`src/rtl/scroll_display_ctrl_pkg.sv`:
```
// Shared definitions for the scrolling 7-seg controller.
//   ANODE_OFF   : all anodes dark (active-low), wide enough for any digit count
//   BLANK_CHAR  : char code driven while in reset
//   scroll_dir_e: meaning of the dir input
//   clog2       : index width helper, never returns less than 1
package scroll_display_ctrl_pkg;

    localparam logic [31:0] ANODE_OFF  = '1;
    localparam logic [31:0] BLANK_CHAR = '0;

    typedef enum logic {
        DIR_UP   = 1'b0,
        DIR_DOWN = 1'b1
    } scroll_dir_e;

    function automatic int clog2(input int value);
        int width;
        width = 1;
        for (int i = 1; i < 31; i++) begin
            if ((1 << i) < value) begin
                width = i + 1;
            end
        end
        return width;
    endfunction

endpackage

```
`src/rtl/scroll_display_ctrl_scan.sv`:
```
// Digit scanner: slot timer, digit index, blanking window, anode decode and
// frame pulse.
//   clk_i, reset_i   : clock / async active-low reset
//   an_o             : active-low anodes, an_o[NUM_DIGITS-1] is the leftmost digit
//   frame_tick_o     : high for the first cycle of digit 0's slot after a wrap
//   slot_end_o       : current cycle is the last one of a slot
//   wrap_o           : current cycle is the last one of the frame
//   idx_next_o       : digit index that will be current next cycle
module scroll_display_ctrl_scan
    import scroll_display_ctrl_pkg::*;
#(
    parameter int NUM_DIGITS  = 4,
    parameter int REFRESH_DIV = 5000,
    parameter int BLANK_CYC   = 16
) (
    input  logic                             clk_i,
    input  logic                             reset_i,
    output logic [NUM_DIGITS-1:0]            an_o,
    output logic                             frame_tick_o,
    output logic                             slot_end_o,
    output logic                             wrap_o,
    output logic [clog2(NUM_DIGITS)-1:0]     idx_next_o
);

    localparam int SLOT_W = clog2(REFRESH_DIV);
    localparam int IDX_W  = clog2(NUM_DIGITS);

    localparam logic [SLOT_W-1:0]     SLOT_LAST  = SLOT_W'(REFRESH_DIV - 1);
    localparam logic [SLOT_W-1:0]     SLOT_LIT   = SLOT_W'(BLANK_CYC);
    localparam logic [IDX_W-1:0]      IDX_LAST   = IDX_W'(NUM_DIGITS - 1);
    localparam logic [NUM_DIGITS-1:0] LEFT_ONE   = NUM_DIGITS'(1) << (NUM_DIGITS - 1);

    logic [SLOT_W-1:0]     slot_q, slot_d;
    logic [IDX_W-1:0]      idx_q, idx_d;
    logic [NUM_DIGITS-1:0] an_q, an_d;
    logic                  frame_tick_q;
    logic                  slot_end;
    logic                  wrap;

    assign slot_end = (slot_q == SLOT_LAST);
    assign wrap     = slot_end && (idx_q == IDX_LAST);

    // Anodes are decoded from the next counter values so the registered
    // pattern lines up exactly with slot_q/idx_q.
    always_comb begin
        slot_d = slot_end ? '0 : slot_q + 1'b1;
        idx_d  = idx_q;
        if (slot_end) begin
            idx_d = (idx_q == IDX_LAST) ? '0 : idx_q + 1'b1;
        end
        an_d = ANODE_OFF[NUM_DIGITS-1:0];
        if (slot_d >= SLOT_LIT) begin
            an_d = ~(LEFT_ONE >> idx_d);
        end
    end

    always_ff @(posedge clk_i or negedge reset_i) begin
        if (!reset_i) begin
            slot_q       <= '0;
            idx_q        <= '0;
            an_q         <= ANODE_OFF[NUM_DIGITS-1:0];
            frame_tick_q <= 1'b0;
        end else begin
            slot_q       <= slot_d;
            idx_q        <= idx_d;
            an_q         <= an_d;
            frame_tick_q <= wrap;
        end
    end

    assign an_o         = an_q;
    assign frame_tick_o = frame_tick_q;
    assign slot_end_o   = slot_end;
    assign wrap_o       = wrap;
    assign idx_next_o   = idx_d;

endmodule

```
`src/rtl/scroll_display_ctrl.sv`:
```
// Scrolling-text controller for a multiplexed 7-seg bank.
//   clk_i, reset_i : clock / async active-low reset
//   mode_i         : 0 manual stepping via step_i, 1 auto scrolling every SCROLL_DIV cycles
//   dir_i          : 0 offset +1 per step, 1 offset -1 per step
//   pause_i        : freeze offset and reject steps; scanning continues
//   step_i         : debounced single-cycle step pulse (manual mode only)
//   wr_en_i/wr_addr_i/wr_data_i : message store write port
//   an_o           : active-low anodes, an_o[NUM_DIGITS-1] is the leftmost digit
//   char_o         : char code of the currently lit digit
//   offset_o       : message index shown on the leftmost digit
//   frame_tick_o   : one-cycle pulse at the start of each frame
module scroll_display_ctrl
    import scroll_display_ctrl_pkg::*;
#(
    parameter int NUM_DIGITS  = 4,
    parameter int MSG_LEN     = 16,
    parameter int CHAR_W      = 4,
    parameter int REFRESH_DIV = 5000,
    parameter int BLANK_CYC   = 16,
    parameter int SCROLL_DIV  = 2500000
) (
    input  logic                          clk_i,
    input  logic                          reset_i,
    input  logic                          mode_i,
    input  logic                          dir_i,
    input  logic                          pause_i,
    input  logic                          step_i,
    input  logic                          wr_en_i,
    input  logic [clog2(MSG_LEN)-1:0]     wr_addr_i,
    input  logic [CHAR_W-1:0]             wr_data_i,
    output logic [NUM_DIGITS-1:0]         an_o,
    output logic [CHAR_W-1:0]             char_o,
    output logic [clog2(MSG_LEN)-1:0]     offset_o,
    output logic                          frame_tick_o
);

    localparam int AW    = clog2(MSG_LEN);
    localparam int IDX_W = clog2(NUM_DIGITS);
    localparam int SCW   = clog2(SCROLL_DIV);

    localparam logic [AW-1:0]  OFF_LAST   = AW'(MSG_LEN - 1);
    localparam logic [AW:0]    MSG_LEN_W  = (AW + 1)'(MSG_LEN);
    localparam logic [SCW-1:0] SCROLL_END = SCW'(SCROLL_DIV - 1);

    logic [CHAR_W-1:0] msg_q [MSG_LEN];
    logic [SCW-1:0]    scroll_cnt_q, scroll_cnt_d;
    logic              pending_q, pending_d;
    logic [AW-1:0]     offset_q, offset_d;
    logic [CHAR_W-1:0] char_q, char_d;

    logic              slot_end;
    logic              wrap;
    logic [IDX_W-1:0]  idx_next;
    logic              scroll_hold;
    logic              auto_tick;
    logic              step_acc;
    logic              apply;
    logic              wr_ok;
    logic [AW:0]       rd_sum;
    logic [AW-1:0]     rd_addr;

    scroll_display_ctrl_scan #(
        .NUM_DIGITS  (NUM_DIGITS),
        .REFRESH_DIV (REFRESH_DIV),
        .BLANK_CYC   (BLANK_CYC)
    ) u_scan (
        .clk_i        (clk_i),
        .reset_i      (reset_i),
        .an_o         (an_o),
        .frame_tick_o (frame_tick_o),
        .slot_end_o   (slot_end),
        .wrap_o       (wrap),
        .idx_next_o   (idx_next)
    );

    assign wr_ok = wr_en_i && (32'(wr_addr_i) < MSG_LEN);

    // The scroll timer idles at 0 whenever it is not the step source, so a
    // return to auto mode always starts a full interval.
    assign scroll_hold = !mode_i || pause_i;
    assign auto_tick   = !scroll_hold && (scroll_cnt_q == SCROLL_END);
    assign step_acc    = !pause_i && (mode_i ? auto_tick : step_i);

    // Offset moves only on the edge that opens a new frame, so a frame
    // never mixes two offsets.
    assign apply = wrap && pending_q && !pause_i;

    always_comb begin
        scroll_cnt_d = (scroll_hold || auto_tick) ? '0 : scroll_cnt_q + 1'b1;

        // A step landing on the update edge belongs to the following frame.
        pending_d = apply ? step_acc : (pending_q || step_acc);

        offset_d = offset_q;
        if (apply) begin
            if (scroll_dir_e'(dir_i) == DIR_DOWN) begin
                offset_d = (offset_q == '0) ? OFF_LAST : offset_q - 1'b1;
            end else begin
                offset_d = (offset_q == OFF_LAST) ? '0 : offset_q + 1'b1;
            end
        end

        // Char is latched at slot start using the offset and index that
        // take effect on that same edge.
        rd_sum  = {1'b0, offset_d} + (AW + 1)'(idx_next);
        rd_addr = (rd_sum >= MSG_LEN_W) ? AW'(rd_sum - MSG_LEN_W) : AW'(rd_sum);
        char_d  = slot_end ? msg_q[rd_addr] : char_q;
    end

    always_ff @(posedge clk_i or negedge reset_i) begin
        if (!reset_i) begin
            for (int i = 0; i < MSG_LEN; i++) begin
                msg_q[i] <= '0;
            end
            scroll_cnt_q <= '0;
            pending_q    <= 1'b0;
            offset_q     <= '0;
            char_q       <= BLANK_CHAR[CHAR_W-1:0];
        end else begin
            if (wr_ok) begin
                msg_q[wr_addr_i] <= wr_data_i;
            end
            scroll_cnt_q <= scroll_cnt_d;
            pending_q    <= pending_d;
            offset_q     <= offset_d;
            char_q       <= char_d;
        end
    end

    assign char_o   = char_q;
    assign offset_o = offset_q;

endmodule

```
`config.mk`:
```
export PLATFORM = asap7
export DESIGN_NAME = scroll_display_ctrl
export DESIGN_NICKNAME = d
export VERILOG_FILES = /design/src/rtl/scroll_display_ctrl_pkg.sv /design/src/rtl/scroll_display_ctrl_scan.sv /design/src/rtl/scroll_display_ctrl.sv
export SDC_FILE = /design/constraint.sdc
export NUM_CORES = 1
export LEC_CHECK = 0
export BUFFER_PORTS_ARGS = -buffer_cell BUFx2_ASAP7_75t_R
export CAP_MARGIN = 40
export CORE_MARGIN = 1
export CORE_UTILIZATION = 60
export CORNER = TC
export DETAILED_ROUTE_END_ITERATION = 10
export GPL_ROUTABILITY_DRIVEN = 1
export PLACE_DENSITY_LB_ADDON = 0.15
export SLEW_MARGIN = 5
export SYNTH_ARGS = -nofsm -noshare
export SYNTH_HDL_FRONTEND = slang
export SYNTH_SLANG_ARGS = --single-unit
```
`constraint.sdc`:
```
# times in ps, capacitances in fF
create_clock -name clk_i -period 1030 [get_ports clk_i]
set_input_delay 206 -clock clk_i [delete_from_list [all_inputs] [get_ports clk_i]]
set_output_delay 206 -clock clk_i [all_outputs]
set_load 2 [all_outputs]
```
Yosys cells after proc, flatten, opt, wreduce, memory -nomap -nowiden
Index checks and enable logic that the tools add are counted.
{ "word_totals": {"n_memories": 0, "reg_bits": 115, "ramBits": 0, "inputBits": 15, "rom_bits": 0, "latch_bits": 0, "wordCells": 75, "out_inout_bits": 13} }
{ "classes": {"add_sub_neg": 7, "multipliers": 0, "reduce_logical": 13, "n_div": 0, "eq_ne": 4, "bitwise_logic": 3, "n_shift": 1, "magnitude_cmp": 5, "n_mux": 18} }
{ "ops": {"columns": ["cell", "n"], "rows": [
  ["bitwise mux 64 bit", 1],
  ["2-to-1 mux 4 bit", 9],
  ["adder 22 x 1 -> 22 bit (second input constant)", 1],
  ["== test 22 bit (second input constant)", 1],
  ["2-to-1 mux 22 bit", 1],
  ["binary-select mux 4 bit (select 4 bit)", 1],
  ["demux 4 bit (select 4 bit)", 1],
  ["greater-or-equal comparator 5 bit (second input constant)", 3],
  ["adder 13 x 1 -> 13 bit (second input constant)", 1],
  ["== test 13 bit (second input constant)", 1],
  ["greater-or-equal comparator 13 x 5 -> 1 bit (second input constant)", 1],
  ["2-to-1 mux 13 bit", 1],
  ["inverter 4 -> 5 bit", 2],
  ["subtractor 4 x 1 -> 4 bit (second input constant)", 2],
  ["logical AND 1 bit", 6],
  ["adder 4 x 2 -> 5 bit", 1],
  ["less-than comparator 5 x 1 -> 1 bit (second input constant)", 1],
  ["adder 4 x 1 -> 4 bit (second input constant)", 1],
  ["== test 4 bit (second input constant)", 1],
  ["zero test 4 bit", 1],
  ["2-to-1 mux 2 bit", 2],
  ["inverter 4 bit", 1],
  ["right shift 4 x 2 -> 4 bit (first input constant)", 1],
  ["zero test 1 bit", 3],
  ["other kinds (4)", 7]
]} }

Depth between registers and ports, before layout
{ "logic_depth": {"word_depth": 12, "depth_mapped": 14, "mapped_depth_nobuf": 13} }

Hierarchy
From an unflattened synthesis, not the netlist that was laid out.
{ "hier_totals": {"cells_unflattened": 625, "hier_area_um2": 90.338} }
{ "modules_own_cells": {"columns": ["module", "cells_per_inst", "n_inst", "seq_area_each_um2", "area_each_um2"], "rows": [
  ["scroll_display_ctrl", 534, 1, 36.013, 75.933],
  ["scroll_display_ctrl_scan", 91, 1, 7.582, 14.405]
]} }

Worst setup path after synthesis
No wires, ideal clock.
{ "synth_path": {"path_type": "input to register", "start": "in pause_i", "end": "reg char_q[0] (netlist: char_o[0])", "stages": 12, "path_buffers": 0, "t_arrival_ps": 599.2, "required_ps": 1007.8, "path_slack_ps": 408.6, "setup_ps": 22.2, "path_cell_list": "OR4x1 -> OR3x1 -> NOR2x1 -> XNOR2x2 -> FAx1 -> OR2x2 -> AO31x2 -> AND4x1 -> AND2x2 -> AO33x2 -> OR5x1 -> AND4x1"} }
{ "synth_via": {"elab_chain_cells": 10, "word_cells_on_any_way": 11, "classes_between": "add/sub: 2; order compare: 1; mux: 5; bitwise: 1; reduce/logical: 2"} }
{ "synth_rtl": {"columns": ["element", "line", "rtl"], "rows": [
  ["start, declared", "scroll_display_ctrl.sv:26", "input logic pause_i,"],
  ["zero test 1 bit (*)", "scroll_display_ctrl.sv:86", "assign apply = wrap && pending_q && !pause_i;"],
  ["logical AND 1 bit (*)", "scroll_display_ctrl.sv:86", null],
  ["2-to-1 mux 4 bit (*)", "scroll_display_ctrl.sv:95", "if (apply) begin"],
  ["net offset_d[1]", "scroll_display_ctrl.sv:48", "logic [AW-1:0] offset_q, offset_d;"],
  ["adder 4 x 2 -> 5 bit (*)", "scroll_display_ctrl.sv:105", "rd_sum = {1'b0, offset_d} + (AW + 1)'(idx_next);"],
  ["subtractor 4 x 1 -> 4 bit or greater-or-equal comparator 5 bit (tied branches)", "scroll_display_ctrl.sv:106", "rd_addr = (rd_sum >= MSG_LEN_W) ? AW'(rd_sum - MSG_LEN_W) : AW'(rd_sum);"],
  ["2-to-1 mux 4 bit (*)", "scroll_display_ctrl.sv:106", null],
  ["inverter 4 -> 5 bit (not written as such) (*)", "scroll_display_ctrl.sv:107", "char_d = slot_end ? msg_q[rd_addr] : char_q;"],
  ["binary-select mux 4 bit (select 4 bit) (*)", "scroll_display_ctrl.sv:107", null],
  ["2-to-1 mux 4 bit (not written as such) (*) (2 in series)", "scroll_display_ctrl.sv:107", null],
  ["end signal, assigned", "scroll_display_ctrl.sv:118", "char_q <= BLANK_CHAR[CHAR_W-1:0];"],
  ["end signal, assigned", "scroll_display_ctrl.sv:126", "char_q <= char_d;"],
  ["end, declared", "scroll_display_ctrl.sv:49", "logic [CHAR_W-1:0] char_q, char_d;"]
]} }
The timed path passes the listed nets; every way through them passes the cells marked *. The select of a mux whose other input is x is not followed.
A chain may end at the register's enable or synchronous reset.

Final worst setup path
{ "layout_path": {"start": "reg offset_q[0] (netlist: offset_o[0])", "end": "reg char_q[1] (netlist: char_o[1])"} }
{ "layout_via": {"elab_chain_cells": 11, "word_cells_on_any_way": 16, "classes_between": "add/sub: 4; order compare: 1; eq/ne: 1; mux: 8; bitwise: 1; reduce/logical: 1"} }
{ "layout_rtl": {"columns": ["element", "line", "rtl"], "rows": [
  ["start, declared", "scroll_display_ctrl.sv:48", null],
  ["start signal, assigned", "scroll_display_ctrl.sv:125", "offset_q <= offset_d;"],
  ["adder 4 x 1 -> 4 bit (tied with other cells)", "scroll_display_ctrl.sv:99", "offset_d = (offset_q == OFF_LAST) ? '0 : offset_q + 1'b1;"],
  ["2-to-1 mux 4 bit, on equally long branches", "scroll_display_ctrl.sv:99, scroll_display_ctrl.sv:97", null],
  ["2-to-1 mux 4 bit", "scroll_display_ctrl.sv:96", "if (scroll_dir_e'(dir_i) == DIR_DOWN) begin"],
  ["2-to-1 mux 4 bit (*)", "scroll_display_ctrl.sv:95", null],
  ["net offset_d[0]", "scroll_display_ctrl.sv:48", null],
  ["adder 4 x 2 -> 5 bit (*)", "scroll_display_ctrl.sv:105", null],
  ["subtractor 4 x 1 -> 4 bit or greater-or-equal comparator 5 bit (tied branches)", "scroll_display_ctrl.sv:106", null],
  ["2-to-1 mux 4 bit (*)", "scroll_display_ctrl.sv:106", null],
  ["inverter 4 -> 5 bit (not written as such) (*)", "scroll_display_ctrl.sv:107", null],
  ["binary-select mux 4 bit (select 4 bit) (*)", "scroll_display_ctrl.sv:107", null],
  ["2-to-1 mux 4 bit (not written as such) (*) (2 in series)", "scroll_display_ctrl.sv:107", null]
]} }
Marks and branches as above.

==> flow_metrics.tcl <==
set metrics [dict create \
    status "complete, no violations" \
    setup.worst_path.start "offset_o[0]$_DFF_PN0_" \
    hold_end "u_scan.slot_q[0]$_DFF_PN0_" \
    vdd_drop_max_uv 1270 \
    setup_viol 0 \
    route.final.wire_length_um 1910 \
    antenna_cells 0 \
    cp.arrival_ps 893 \
    grt_setup_unrepaired "no" \
    ctsHoldBuffers 0 \
    r2r-start "offset_o[0]$_DFF_PN0_" \
    synth_area_um2 100 \
    dr_wl_m4_um 173 \
    die-area_um2 223 \
    power_density_nw_per_um2 3330 \
    core_um2 163 \
    fmax_ghz 1.22 \
    slew_viol_final 0 \
    timing.rr.end "char_o[1]$_DFFE_PN0P_" \
    num-fill-cells 826 \
    hpwl_um 1350 \
    placed_area_um2 107 \
    hold_viol 0 \
    viasPerCell 7.25 \
    finalClockSkew_ps 5.23 \
    async_flop_share_pct 100 \
    leakage_nw 80.8 \
    first_global_vias 6321 \
    io_buffers 27 \
    relSlewSlack_pct 12.2 \
    cts-root-buf "BUFx4" \
    wl_m3_um 1020 \
    period_share_pct 79.4 \
    clock_path_buffers 2 \
    grt_pass1_wl_um 3090 \
    critical_path_class "flip-flop to flip-flop" \
    gp_congestion 0.612 \
    cts_sinks 115 \
    start_util_pct 61.5 \
    clkTransAtPathRegs_ps 14 \
    layout-drive-gt1-share_pct 27.9 \
    grt-ovfl-total 0 \
    htree_levels 4 \
    rows 47 \
    synthFlopType "DFFASRHQNx1" \
    dieWidth_um 14.9 \
    ys_seq_area_share_pct 43.5 \
    initialDrtViolationCount 223 \
    cap_violations 0 \
    whs_ps 68.4 \
    ys_warn_count 1 \
    period_minus_slack_ps 818 \
    r2r_cells 10 \
    insertion_delay_ps 83 \
    dr.pass1.iters 4 \
    tightest_slew_ps 281 \
    nets 866 \
    cts_resized 0 \
    die_y_um 14.9 \
    m2Wirelength_um 684 \
    grt_max_degree 75 \
    grt_usage_pct 10.6 \
    fin_setup_tns_ps 0 \
    area_growth_pct 12.9 \
    netlist_instances 727 \
    critPathLaunchType "flip-flop" \
    min-delay-start "u_scan.slot_q[0]$_DFF_PN0_" \
    final_area_um2 113 \
    final_antenna_net_count 0 \
    multi_input_area_um2 51.7 \
    hp-class "flip-flop to flip-flop" \
    total_power_mw 0.376 \
    ys_ff_latch 115 \
    ff_latch_area_um2 43.6 \
    worst_setup_path_end_kind "flip-flop" \
    top_layer "M5" \
    avgSynthCellArea_um2 0.138 \
    postCtsSetupBuffers 0 \
    drc 0 \
    ys_types 28 \
    critPathMaxFanout 74 \
    required_ps 1105 \
    cts_tree "built" \
    hold_depth 0 \
    wl_per_cell_um 1.99 \
    io_pins 28 \
    rrSetupSlack_ps 212 \
    post-route-util_pct 69.4 \
    cts_inserted_buffers 17 \
    routed-via-count 6937 \
]
-- cells in the final DEF (no fill, tap or decap), types with 16 or more instances in the layout --
| master | instances |
|---|---|
| DFFASRHQNx1 | 115 |
| TIEHIx1 | 115 |
| NAND2x1 | 100 |
| AO21x1 | 83 |
| AND2x2 | 77 |
| INVx1 | 40 |
| OA21x2 | 39 |
| NOR2x1 | 38 |
| BUFx2 | 29 |
| AND3x1 | 26 |
| OA211x2 | 25 |
| OR3x1 | 23 |
| AOI21x1 | 22 |
| BUFx10 | 20 |
| OR5x1 | 18 |
| AND4x1 | 16 |
-- Yosys cell counts (all sizes together), types with 22 or more instances --
cell,number,area share (%)
BUF,42,3.1
NOR2,38,3.3
OA21,39,4.0
DFFASRHQN,115,43
AND2,77,6.7
OA211,25,2.9
AND3,26,2.3
AO21,84,7.3
AOI21,22,2.6
NAND2,100,8.7
OR3,23,2.0
INV,41,1.8
-- per-stage QoR --
stage               setup slack [ps]  cells
floorplan                        409    841
global placement                 295    922
detailed placement               273    923
CTS                              277    955
global route                     225    957
finish                           212    957
-- critical path, stage by stage (launching register included) --
cell,delay [ps]
DFFASRHQNx1,55
BUFx3,53
INVx2,156
XNOR2x2,68
AND2x2,23
FAx1,148
INVx1,80
NOR2x1,34
OA211x2,46
OR5x1,48
AND4x1,21
-- worst max path at each step --
stage                                  to  slack (ps)
floorplan           char_o[0]$_DFFE_PN0P_         409
global placement    char_o[2]$_DFFE_PN0P_         295
detailed placement  char_o[1]$_DFFE_PN0P_         273
CTS                 char_o[1]$_DFFE_PN0P_         277
global route        char_o[1]$_DFFE_PN0P_         225
finish              char_o[1]$_DFFE_PN0P_         212
-- routing by layer --
| metal | GRT usage, % | vias to the layer above |
|---|---|---|
| M7 | 0 | - |
| M6 | 0 | 0 |
| M5 | 2.17 | 0 |
| M4 | 2.65 | 32 |
| M3 | 22.4 | 461 |
| M2 | 24.2 | 3813 |
| M1 | - | 2631 |
-- cell families (layout without fill, tap and decap cells) --
| family | after synthesis | in the layout | synth area share (%) |
|---|---|---|---|
| other cells | 1 | 115 | 0.0436 |
| flops | 115 | 115 | 43.5 |
| compound gates | 183 | 183 | 18.6 |
| xor+xnor | 20 | 20 | 3.22 |
| simple gates | 324 | 324 | 29.5 |
| buf+inv | 83 | 105 | 4.84 |
| fa+ha+maj | 1 | 1 | 0.204 |
-- registers in the layout (all words and copies together), names as in the netlist --
name / cells
u_scan.frame_tick_o: 1
offset_o: 4
u_scan.an_o: 4
msg_q: 64
u_scan.slot_q: 13
scroll_cnt_q: 22
pending_q: 1
char_o: 4
u_scan.idx_q: 2
-- power by group --
part	switching [mW]	internal (mW)
Sequential	0.0186	0.126
Clock	0.0552	0.0946
Combinational	0.0360	0.0463
Total	0.110	0.266
-- final cells by class --
class                           instances  share of cell area, %
Timing Repair Buffer                   32                   2.65
Tap cell                               94                   2.42
Multi-Input combinational cell        528                   45.7
Inverter                               41                   1.60
Clock buffer                           26                   4.18
Clock inverter                          6                  0.425
Tie cell                              115                   4.45
Sequential cell                       115                   38.5
(Power assumes the default switching activity.)
